--- config.mk ---
export PLATFORM = asap7
export DESIGN_NAME = mips_cp0
export DESIGN_NICKNAME = d
export VERILOG_FILES = /design/src/rtl/mips_cp0.sv
export SDC_FILE = /design/constraint.sdc
export NUM_CORES = 1
export LEC_CHECK = 0
export BUFFER_PORTS_ARGS = -buffer_cell BUFx2_ASAP7_75t_R
export CAP_MARGIN = 20
export CORE_UTILIZATION = 28
export CORNER = WC
export DETAILED_ROUTE_END_ITERATION = 12
export GPL_TIMING_DRIVEN = 0
export PLACE_DENSITY = 0.57
export SETUP_SLACK_MARGIN = 30.0
export SLEW_MARGIN = 5
export SYNTH_ARGS = -nofsm -noshare
export SYNTH_HDL_FRONTEND = slang
export SYNTH_SLANG_ARGS = --single-unit
--- constraint.sdc ---
# times in ps, capacitances in fF
create_clock -name clock -period 975 [get_ports clock]
set_clock_uncertainty 10 [all_clocks]
set_input_delay 195 -clock clock [delete_from_list [all_inputs] [get_ports clock]]
set_output_delay 195 -clock clock [all_outputs]
set_load 1 [all_outputs]
--- src/rtl/mips_cp0.sv ---
// rtl/mips_cp0.sv - MIPS coprocessor 0: Status/Cause/EPC, exception and interrupt priority.
// Optional Count/Compare timer enabled by defining CP0_TIMER_EN.
module mips_cp0 #(
  parameter int NUM_IRQ = 8
) (
  input  logic               clock,
  input  logic               reset,
  output logic [63:0]        rd_data,
  output logic [63:0]        EPC,
  output logic               takenHandler,
  input  logic [63:0]        wr_data,
  input  logic [4:0]         regnum,
  input  logic [2:0]         sel,
  input  logic [63:0]        IF_pc,
  input  logic [63:0]        curr_pc,
  input  logic               MTC0,
  input  logic               ERET,
  input  logic [NUM_IRQ-1:0] interrupt_source,
  input  logic               overflow,
  input  logic               reserved_inst,
  input  logic               break_,
  input  logic               syscall
);

  logic [7:0]  status_im;
  logic        status_exl;
  logic        status_ie;
  logic [4:0]  exc_code;
  logic [63:0] epc_q;
  logic [7:0]  irq_lines;
  logic [7:0]  cause_ip;
  logic        exc_req;
  logic        int_req;
  logic [4:0]  win_code;
  logic        wr_status;
  logic        wr_epc;

  always_comb begin
    irq_lines = '0;
    irq_lines[NUM_IRQ-1:0] = interrupt_source;
  end

`ifdef CP0_TIMER_EN
  logic [31:0] count_q;
  logic [31:0] compare_q;
  logic        timer_pending;
  logic        wr_count;
  logic        wr_compare;

  assign wr_count   = MTC0 && (sel == 3'd0) && (regnum == 5'd9);
  assign wr_compare = MTC0 && (sel == 3'd0) && (regnum == 5'd11);
  assign cause_ip   = irq_lines | {timer_pending, 7'b0};

  // Pending stays set until software rewrites Compare.
  always_ff @(posedge clock or negedge reset) begin
    if (!reset) begin
      count_q       <= '0;
      compare_q     <= '0;
      timer_pending <= 1'b0;
    end else begin
      count_q <= wr_count ? wr_data[31:0] : count_q + 32'd1;
      if (wr_compare) begin
        compare_q     <= wr_data[31:0];
        timer_pending <= 1'b0;
      end else if (count_q == compare_q) begin
        timer_pending <= 1'b1;
      end
    end
  end
`else
  assign cause_ip = irq_lines;
`endif

  assign exc_req      = reserved_inst | syscall | break_ | overflow;
  assign int_req      = status_ie && !status_exl && ((cause_ip & status_im) != 8'd0);
  assign takenHandler = reset && (exc_req || int_req);
  assign wr_status    = MTC0 && (sel == 3'd0) && (regnum == 5'd12);
  assign wr_epc       = MTC0 && (sel == 3'd0) && (regnum == 5'd14);
  assign EPC          = epc_q;

  always_comb begin
    win_code = 5'd0;
    if (reserved_inst)  win_code = 5'd10;
    else if (syscall)   win_code = 5'd8;
    else if (break_)    win_code = 5'd9;
    else if (overflow)  win_code = 5'd12;
  end

  // Exception updates are applied last so they override MTC0 and ERET on EXL/EPC.
  always_ff @(posedge clock or negedge reset) begin
    if (!reset) begin
      status_im  <= '0;
      status_exl <= 1'b0;
      status_ie  <= 1'b0;
      exc_code   <= '0;
      epc_q      <= '0;
    end else begin
      if (wr_status) begin
        status_im  <= wr_data[15:8];
        status_exl <= wr_data[1];
        status_ie  <= wr_data[0];
      end
      if (ERET)
        status_exl <= 1'b0;
      if (wr_epc && !takenHandler)
        epc_q <= wr_data;
      if (takenHandler) begin
        exc_code   <= win_code;
        status_exl <= 1'b1;
        if (!status_exl)
          epc_q <= exc_req ? curr_pc : IF_pc;
      end
    end
  end

  always_comb begin
    rd_data = '0;
    if (sel == 3'd0) begin
      case (regnum)
        5'd12: rd_data = {48'b0, status_im, 6'b0, status_exl, status_ie};
        5'd13: rd_data = {48'b0, cause_ip, 1'b0, exc_code, 2'b0};
        5'd14: rd_data = epc_q;
`ifdef CP0_TIMER_EN
        5'd9:  rd_data = {32'b0, count_q};
        5'd11: rd_data = {32'b0, compare_q};
`endif
        default: rd_data = '0;
      endcase
    end
  end

endmodule

== Word level (Yosys, flattened, before mapping) ==
Index checks and enable logic that the tools add are counted.
Storage, ports and cells
  flip-flop bits (word level): 79
  input port bits: 216
  output and inout bits: 129
  word-level logic and storage cells: 38
Cells by class
  eq/ne operators: 3
  muxes and demuxes: 13
  bitwise operators: 4
  reductions and logical operators: 13
Operator list (number)
  64-bit 2-to-1 mux: 5
  64-bit one-hot mux with 3 select lines: 1
  4-bit 2-to-1 mux: 4
  5-bit by 4-bit == test with 1-bit output, second input constant: 3
  8-bit bitwise AND: 1
  8-bit nonzero test: 1
  1-bit logical AND: 7
  3-bit logical NOT: 1
  1-bit 2-to-1 mux: 3
  1-bit OR: 3
  3-bit nonzero test: 1
  1-bit logical NOT: 2
  1-bit logical OR: 1

== Logic depth before layout (Yosys ltp) ==
Gate-level depths: netlist (run 1).
  depth after elaboration: 10
  gate-level depth with buffers: 8
  depth with buffers taken out: 6

== Worst setup path before layout (run 1) ==
No wires, ideal clock.
  path kind: input to output
  start: input regnum[3]
  end: output rd_data[16]
  data arrival time: 446.8 ps
  path slack: 323.2 ps
  stages: 6
  path buffers: 2
  path through: NAND2x1 > OR4x1 > OR2x2 > BUFx2 > BUFx2 > NOR2x1
Between the ends
  cells in the longest elaborated chain, start to end: 3
  elaborated cells between the ends (all ways): 5
  those cells by class: eq/ne (3); mux (2)
RTL lines
  start, declared: RTL line 12  | input logic [4:0] regnum,
  5-bit by 4-bit == test with 1-bit output: RTL line 119  | case (regnum)
  64-bit one-hot mux with 3 select lines *: RTL line 119
  64-bit 2-to-1 mux *: RTL line 118  | if (sel == 3'd0) begin
  end, declared: RTL line 8  | output logic [63:0] rd_data,
Mark *: on every way between the ends. The rest lies on a longest branch, timed or not.

== Worst setup path in the final report (run 1) ==
  start: input regnum[3]
  end: output rd_data[17]
The elaborated chain is that of the path after synthesis.

==> run_results.csv, run 1 <==
group,metric,value,unit
final_layout,stdcell_area,111.4,sq um
clocking,clkTransAtPathRegs,41,ps
run,max_cap_viol_count,0,
place,pre_cts_slack,213.7,ps
sta,setup_tns,0,ps
floorplanning,fp.dieH,18.59,um
detailed_routing,viasPerCell,6.197,
floorplanning,die_x,18.59,um
place,placed_cells,1140,
global_routing,grt_pass1_wl,3.909,mm
critical_path,critical_path_class,"in2out",
synthesis,yosysWarnings,1,
critical_path,end_kind,"output port",
sta,period_needed,751.6,ps
sta,period_share,77.09,%
clocking,clock-sinks,78,
place,numPortBuffers,344,
critical_path,crit_required,770,ps
clocking,cts_buffers,9,
final_layout,area_delta_synth_final,44.55,%
clocking,cts_buffer_depth,2,
critical_path,regToRegStartpoint,"status_im[1]",
detailed_routing,first_pass_iters,4,
run_status,status,"complete, no violations",
place,hpwl,2.146,mm
synthesis,synth_top_area_share,38.38,%
critical_path,crit_path_max_fanout,10,
floorplanning,die_area,345.5,sq um
sta,slew_viol_final,0,
sta,hold_ws,90.52,ps
detailed_routing,drc,0,
clocking,clock_latency,97,ps
sta,grt_setup_unrepaired,"no",
final_layout,instances_no_fill,1156,
detailed_routing,wl_per_cell,2.272,um
final_layout,nets,1245,
global_routing,grt_max_degree,36,
synthesis,netlist_instances,595,
sta,worst_pin_slew,97.41,ps
final_layout,final_util,40.92,%
sta,timing.final.ws_setup,223.4,ps
critical_path,cp-start-kind,"input pin",
clocking,cts_tree,"done",
sta,setup_viol,0,
floorplanning,core_area,272.2,sq um
critical_path,reg2reg_to,"EPC[44]",
place,placed_area,109.7,sq um
power,p_per_area,2033,nW/um^2
sta,hold_viol_final,0,
critical_path,arrival,547,ps
detailed_routing,drtIter0Drc,103,
global_routing,grt_pass1_vias,7151,
place,finalWeightedCongestion,0.5647,
clocking,ctsResizeCount,0,
floorplanning,io_pins,345,
final_layout,final_common_cell,"BUFx2",
power,p_leak,1263,nW
clocking,htreeDepth,3,
synthesis,synth_area_leaders,"DFFASRHQNx1, AO22x1, AO21x1, AO21x2, NOR2x1",
clocking,cts_hold_buf,0,
power,ir_drop,0.001013,V
floorplanning,start_util,28.31,%
clocking,cts_root_buf,"BUFx4",
critical_path,r2r_cells,6,
synthesis,ys_ff_latch,78,
global_routing,grt_use_total,9.135,%
synthesis,syn-cell-area,77.04,sq um
critical_path,reg2reg_slack,493,ps
synthesis,avgSynthCellArea,0.1295,sq um
detailed_routing,via_count,7164,
floorplanning,row_count,61,
hold_path,hp-class,"in2async",
synthesis,ys_seq_area_share,38.38,%
power,p_total,226.4,uW
synthesis,synthDistinctLibCells,26,
clocking,postCtsSetupBuffers,0,
final_layout,layout-drive-gt1-share,54.64,%
final_layout,diodes,0,
detailed_routing,ant_nets,0,
sta,relSlewSlack,69.56,%
final_layout,layout_common_cells,"BUFx2, INVx1, DFFASRHQNx1, TIEHIx1, AO21x1",
detailed_routing,routed_wl,2.627,mm
synthesis,yosysTopAreaCell,"DFFASRHQNx1",
global_routing,grt-ovfl-total,0,
sta,max_freq,1.330,GHz
## worst max path at each step
stage | from | slack (ps) | end
2_1_floorplan | regnum[3] | 323 | rd_data[16]
3_3_place_gp | reset | 71 | takenHandler
6_report | regnum[3] | 223 | rd_data[17]
4_1_cts | regnum[3] | 214 | rd_data[17]
3_5_place_dp | regnum[3] | 214 | rd_data[17]
5_1_grt | regnum[3] | 202 | rd_data[17]
## cell type report
cell class              count  area [sq um]
plain buffers              47         4.534
clock buffers              10         1.094
clock inverters             6        0.5540
fillers                  1543         160.8
inverters                  81         3.543
multi-input cells         388         39.35
flip-flops and latches     78         29.57
well taps                 122         3.558
tie cells                  78         3.412
repair buffers            346         25.75
## kinds of logic (layout without fill, tap and decap cells)
kind of cell / Yosys count / after routing / share of synthesized area (%)
AND/OR/NAND/NOR: 159 / 159 / 18.22
AO/OA/AOI/OAI: 229 / 229 / 32.85
buffers and inverters: 128 / 490 / 10.48
other: 1 / 78 / 0.05678
flip-flops: 78 / 78 / 38.38
## metal layers
| layer | up-vias | wire length [um] | track usage, % | part of all wire, % |
|---|---|---|---|---|
| M5 | 0 | 197 | 3.879 | 7.5 |
| M4 | 201 | 319 | 4.853 | 12 |
| M3 | 498 | 1163 | 17.50 | 44 |
| M7 | - | 0 | 0 | 0 |
| M6 | 0 | 0 | 0 | 0 |
| M1 | 2794 | - | - | - |
| M2 | 3671 | 947 | 18.89 | 36 |
## synth_stat cells, drive strengths merged
library cell / n
AOI21: 1
DFFASRHQN: 78
AO32: 1
AND2: 65
OR4: 4
AO22: 64
OA22: 6
AND4: 1
NAND2: 10
OA222: 8
AO21: 134
AND3: 3
OAI21: 1
NOR2: 68
INV: 81
AOI211: 1
OAI22: 4
BUF: 47
TIEHI: 1
OA21: 9
OR2: 6
OR3: 2
## sequential cells by signal, summed over array words and instances, names as in the netlist
register	flops
status_exl	1
status_ie	1
EPC	64
exc_code	4
status_im	8
## power breakdown
| group | switching [mW] | internal, mW | total (mW) |
|---|---|---|---|
| Clock | 0.0292 | 0.0185 | 0.0478 |
| Combinational | 0.0362 | 0.0487 | 0.0859 |
| Sequential | 0.0102 | 0.0824 | 0.0928 |
| Total | 0.0756 | 0.150 | 0.226 |
## critical path, stage by stage
cell and delay [ps]:
BUFx2 25, NAND2x1 30, OR4x1 66, OR2x2 48, BUFx2 39, BUFx2 71, NOR2x1 31, BUFx2 37
No activity file was read; power rests on OpenSTA's default activity.
==> run 2, diff against run 1 <==
Settings changed: ABC_AREA set to 1, PLACE_DENSITY 0.57 to 0.55.
Clock period 975 ps to 661 ps, I/O delays scaled along.
==> run 2 against run 1 <==
Net effect:
- register-to-register slack got worse by 320 ps
- sequential share of layout area fell by 7.7 points
- design area rose by 41%
- area after synthesis rose by 58%
- first-iteration DRC count rose by 0.97%
- sequential cell count did not move
- sequential power rose by 47%
- via count rose by 38%
- critical path depth rose by 1
- critical endpoint is now rd_data[12]
==> run_results.csv, run 2 <==
group,metric,value,unit
clocking,cts_buffer_depth,2,
clocking,clock-sinks,78,
sta,setup_tns,0,ps
power,ir_drop,0.0007558,V
global_routing,grt_pass1_wl,5.583,mm
global_routing,grt-busiest-layer,"M2",
synthesis,ys_ff_latch,78,
place,pre_cts_slack,28.49,ps
critical_path,arrival,473,ps
critical_path,cp-start-kind,"input pin",
floorplanning,row_count,76,
sta,relSlewSlack,61.80,%
final_layout,final_util,36.85,%
detailed_routing,first_pass_iters,4,
global_routing,grt_pass1_vias,9764,
clocking,cts_root_buf,"BUFx4",
synthesis,syn-cell-area,121.6,sq um
synthesis,yosysWarnings,1,
final_layout,largest_register_ffs,64,
sta,hold_ws,47.53,ps
synthesis,yosysTopAreaCell,"DFFASRHQNx1",
global_routing,use_m4,2.757,%
synthesis,synth_common_cells,"INVx1, NAND2x1, OAI21x1",
clocking,cts_hold_buf,0,
detailed_routing,drtIter0Drc,104,
final_layout,final_common_cell,"BUFx2",
final_layout,diodes,0,
sta,setup_viol,0,
clocking,cts_buffers,9,
place,numPortBuffers,344,
sta,max_freq,1.626,GHz
synthesis,netlist_instances,979,
floorplanning,core_area,426.6,sq um
sta,worst_pin_slew,122.2,ps
critical_path,regToRegStartpoint,"status_im[6]",
detailed_routing,routed_wl,3.715,mm
synthesis,synth_flop_cell,"DFFASRHQNx1",
detailed_routing,drc,0,
power,p_per_area,2474,nW/um^2
place,finalWeightedCongestion,0.5798,
clocking,htreeDepth,3,
floorplanning,fp.dieH,22.84,um
sta,period_share,93.04,%
global_routing,use_m2,19.05,%
synthesis,synth_top_area_share,24.32,%
run,max_cap_viol_count,0,
sta,grt_setup_unrepaired,"yes",
global_routing,grt_max_degree,32,
synthesis,synthDistinctLibCells,29,
global_routing,m3_usage,16.23,%
global_routing,grt_use_total,8.555,%
critical_path,crit_path_max_fanout,10,
final_layout,layout_common_cells,"BUFx2, NAND2x1, INVx1",
sta,hold_viol_final,0,
sta,period_needed,615.0,ps
place,hpwl,3.052,mm
clocking,clock_latency,95,ps
power,p_leak,1729,nW
detailed_routing,ant_nets,0,
hold_path,hp-class,"in2async",
clocking,clkTransAtPathRegs,36,ps
synthesis,async_reset_ff_share,100.0,%
sta,timing.final.ws_setup,46.00,ps
run_status,status,"complete, no violations",
floorplanning,die_x,22.84,um
synthesis,avgSynthCellArea,0.1242,sq um
critical_path,critical_path_class,"in2out",
detailed_routing,wl_per_cell,2.363,um
final_layout,layout-drive-gt1-share,41.48,%
clocking,cts_tree,"done",
floorplanning,io_pins,345,
detailed_routing,viasPerCell,6.284,
final_layout,nets,1632,
synthesis,ys_seq_area_share,24.32,%
floorplanning,start_util,28.50,%
final_layout,area_delta_synth_final,29.30,%
critical_path,end_kind,"output port",
synthesis,synth_area_leaders,"DFFASRHQNx1, NOR2x2, OAI21x1, NAND2x1, NAND3x1",
critical_path,crit_required,519,ps
global_routing,grt-ovfl-total,0,
critical_path,worstSetupStartpoint,"regnum[1]",
detailed_routing,via_count,9879,
sta,slew_viol_final,0,
floorplanning,die_area,521.6,sq um
==> run 2: worst paths after layout <==
| kind | slack, ps | depth (start not counted) | to |
|---|---|---|---|
| max | 46 | 9 | rd_data[12] |
| min | 48 | 2 | EPC[35] |
| max reg2reg | 174 | 12 | EPC[44] |
| min reg2reg | 93 | 2 | exc_code[3] |
| max in group asynchronous | 508 | 3 | status_im[7] |
| min in group clock | 64 | 3 | status_exl |
==> run 2: where the power goes <==
part / switching [mW] / internal (mW) / leakage [nW]
registers: 0.0151 / 0.120 / 202
logic: 0.102 / 0.0800 / 1500
clock network: 0.0401 / 0.0299 / 25.9
total: 0.157 / 0.230 / 1730
==> run 2: layer usage <==
metal	share of wire [%]	routed length, um	vias up
M5	7.3	270	6
M3	46	1693	554
M2	40	1472	5217
M7	0	0	-
M1	-	-	3876
M4	7.5	278	224
M6	0	0	2
==> run 2: layout make-up <==
| class | instances | area [sq um] |
|---|---|---|
| buffer | 80 | 9.098 |
| clock buffer | 12 | 1.341 |
| clock inverter | 3 | 0.2333 |
| fill | 2247 | 269.4 |
| inverter | 156 | 7.028 |
| multi-input combinational | 664 | 75.87 |
| sequential | 78 | 29.57 |
| tap | 152 | 4.432 |
| tie | 78 | 3.412 |
| timing repair buffer | 349 | 26.21 |
==> run 2: metrics by stage <==
stage               area [sq um]  cells  power [mW]
finish                     157.2   1572      0.3890
global route               157.2   1572      0.4066
CTS                        157.0   1570      0.3937
detailed placement         155.5   1555      0.3240
global placement           154.5   1552      0.3214
floorplan                  125.0   1056      0.2630
==> run 2: logic make-up (layout without fill, tap and decap cells) <==
| logic type | Yosys count | after routing | share of synthesized area (%) |
|---|---|---|---|
| other | 1 | 78 | 0.03598 |
| buffers and inverters | 236 | 600 | 13.24 |
| and+or+nand+nor | 426 | 426 | 41.01 |
| AOI/OAI and AO/OA | 238 | 238 | 21.39 |
| DFF | 78 | 78 | 24.32 |
==> run 2: critical path, stage by stage <==
cell and delay [ps]:
BUFx2 24, INVx1 13, OR4x1 67, INVx1 26, BUFx3 54, BUFx3 63, AOI22x1 27, AOI21x1 25
BUFx2 36
==> run 2: repair_timing <==
action / CTS / global route
cloned: 0 / 0
setup buffers: 0 / 2
gates resized for setup: 0 / 2
hold endpoints to repair: 0 / 0
setup endpoints to repair: 8 / 61
==> run 3, diff against run 2 <==
Settings changed: CELL_PAD_IN_SITES_DETAIL_PLACEMENT set to 1, CELL_PAD_IN_SITES_GLOBAL_PLACEMENT set to 2, PLACE_DENSITY 0.55 to 0.8.
==> run 3 against run 2 <==
Net effect:
- maximum frequency is essentially flat
- cell count shrank 0.13%
- via count shrank 0.26%
- largest power group unchanged
==> run_results.csv, run 3 (synthesis gave the netlist of run 2 again) <==
group,metric,value,unit
critical_path,slowest_delay,65,ps
hold_path,hp-class,"in2async",
sta,relSlewSlack,62.54,%
floorplanning,io_pins,345,
global_routing,grt_pass1_vias,10160,
detailed_routing,first_pass_iters,3,
final_layout,fillers,2764,
floorplanning,core_area,426.6,sq um
critical_path,arrival,473,ps
critical_path,critical_path_buf_inv_count,7,
detailed_routing,wl_per_cell,2.446,um
critical_path,cp_common_cell,"AOI21x1",
critical_path,crit_required,519,ps
run_status,status,"complete, no violations",
detailed_routing,drc,0,
detailed_routing,wl_m3,1.780,mm
final_layout,stdcell_area,156.9,sq um
detailed_routing,drtIter0Drc,138,
clocking,clock-sinks,78,
critical_path,cp-start-kind,"input pin",
critical_path,critical_path_class,"in2out",
sta,grt_setup_unrepaired,"yes",
power,p_total,388.2,uW
sta,timing.final.ws_setup,46.27,ps
clocking,cts_buffers,9,
global_routing,grt-ovfl-total,0,
critical_path,crit_path_max_fanout,22,
clocking,cts_root_buf,"BUFx4",
clocking,htreeDepth,3,
detailed_routing,viasPerCell,6.276,
final_layout,layout_common_cells,"BUFx2, INVx1, NAND2x1",
sta,period_share,93.00,%
sta,worst_pin_slew,119.9,ps
place,placed_area,155.1,sq um
floorplanning,die_x,22.84,um
power,p_leak,1726,nW
sta,max_freq,1.627,GHz
detailed_routing,wl_m2,1.494,mm
clocking,cts_tree,"done",
run,max_cap_viol_count,0,
detailed_routing,routed_wl,3.840,mm
clocking,cts_buffer_depth,2,
global_routing,grt_max_degree,35,
final_layout,diodes,0,
place,finalWeightedCongestion,0.5673,
critical_path,path_cells,"BUFx4, BUFx16f, INVx1, AOI21x1, AOI21x1, BUFx6f, BUFx12f, INVx2, BUFx2",
final_layout,largest_register_ffs,64,
clocking,clock_latency,98,ps
detailed_routing,via_count,9853,
detailed_routing,wl_m4,252,um
critical_path,end_kind,"output port",
sta,hold_viol_final,0,
floorplanning,fp.dieH,22.84,um
sta,setup_viol,0,
sta,period_needed,614.7,ps
sta,slew_viol_final,0,
clocking,clkTransAtPathRegs,38,ps
global_routing,grt_pass1_wl,5.788,mm
place,pre_cts_slack,25.26,ps
place,hpwl,3.198,mm
power,p_per_area,2474,nW/um^2
final_layout,final_common_cell,"BUFx2",
detailed_routing,ant_nets,0,
critical_path,cp_slowest_cell,"BUFx4",
floorplanning,start_util,28.50,%
final_layout,layout-drive-gt1-share,41.33,%
floorplanning,die_area,521.6,sq um
global_routing,grt_use_total,8.903,%
final_layout,nets,1630,
floorplanning,row_count,76,
final_layout,area_delta_synth_final,29.06,%
place,numPortBuffers,344,
critical_path,critical_path.top_delay_family,"buffers and inverters",
power,ir_drop,0.0007790,V
run 3: timing repair:
item,CTS,global route
gates resized for setup,3,1
cloned,0,1
setup buffers,0,0
endpoints found under the setup margin,20,51
hold buffers,0,0
endpoints found under the hold margin,0,0
run 3: routing by layer:
| metal | global-route usage (%) | part of all wire, % |
|---|---|---|
| M2 | 19.04 | 39 |
| M4 | 2.654 | 6.6 |
| M5 | 4.804 | 8.2 |
| M6 | 0 | 0 |
| M3 | 17.20 | 46 |
| M7 | 0 | 0 |
run 3: report_power, final:
| part | switching, mW | internal, mW | total [mW] |
|---|---|---|---|
| Clock | 0.0421 | 0.0270 | 0.0692 |
| Sequential | 0.0155 | 0.120 | 0.136 |
| Combinational | 0.102 | 0.0796 | 0.183 |
run 3: final timing paths:
| path | from | end | slack [ps] | cells past startpoint |
|---|---|---|---|---|
| min in group clock | ERET | status_exl | 60 | 3 |
| setup / recovery | reset | takenHandler | 46 | 9 |
| setup reg to reg | status_im[0] | EPC[59] | 190 | 12 |
| hold / removal | reset | status_im[0] | 34 | 1 |
| max in group asynchronous | reset | EPC[46] | 491 | 2 |
| hold reg to reg | exc_code[3] | exc_code[3] | 93 | 2 |
run 3: metrics by stage:
stage	cells	hold slack [ps]	utilization (%)	setup TNS, ps
2_1_floorplan	1056	90.34	-	0
3_3_place_gp	1552	92.87	36.21	-9091
3_5_place_dp	1554	94.55	36.36	0
4_1_cts	1569	28.00	36.74	0
5_1_grt	1570	25.06	36.78	0
6_report	1570	34.28	36.78	0
run 3: area by class of cell:
cell class	instances	area (sq um)	share of cell area, %
plain buffers	80	9.156	5.835
clock inverters	5	0.4082	0.2602
repair buffers	347	25.92	16.52
multi-input cells	664	75.87	48.36
flip-flops and latches	78	29.57	18.84
tie cells	78	3.412	2.174
well taps	152	4.432	2.825
inverters	156	7.013	4.469
clock buffers	10	1.123	0.7155
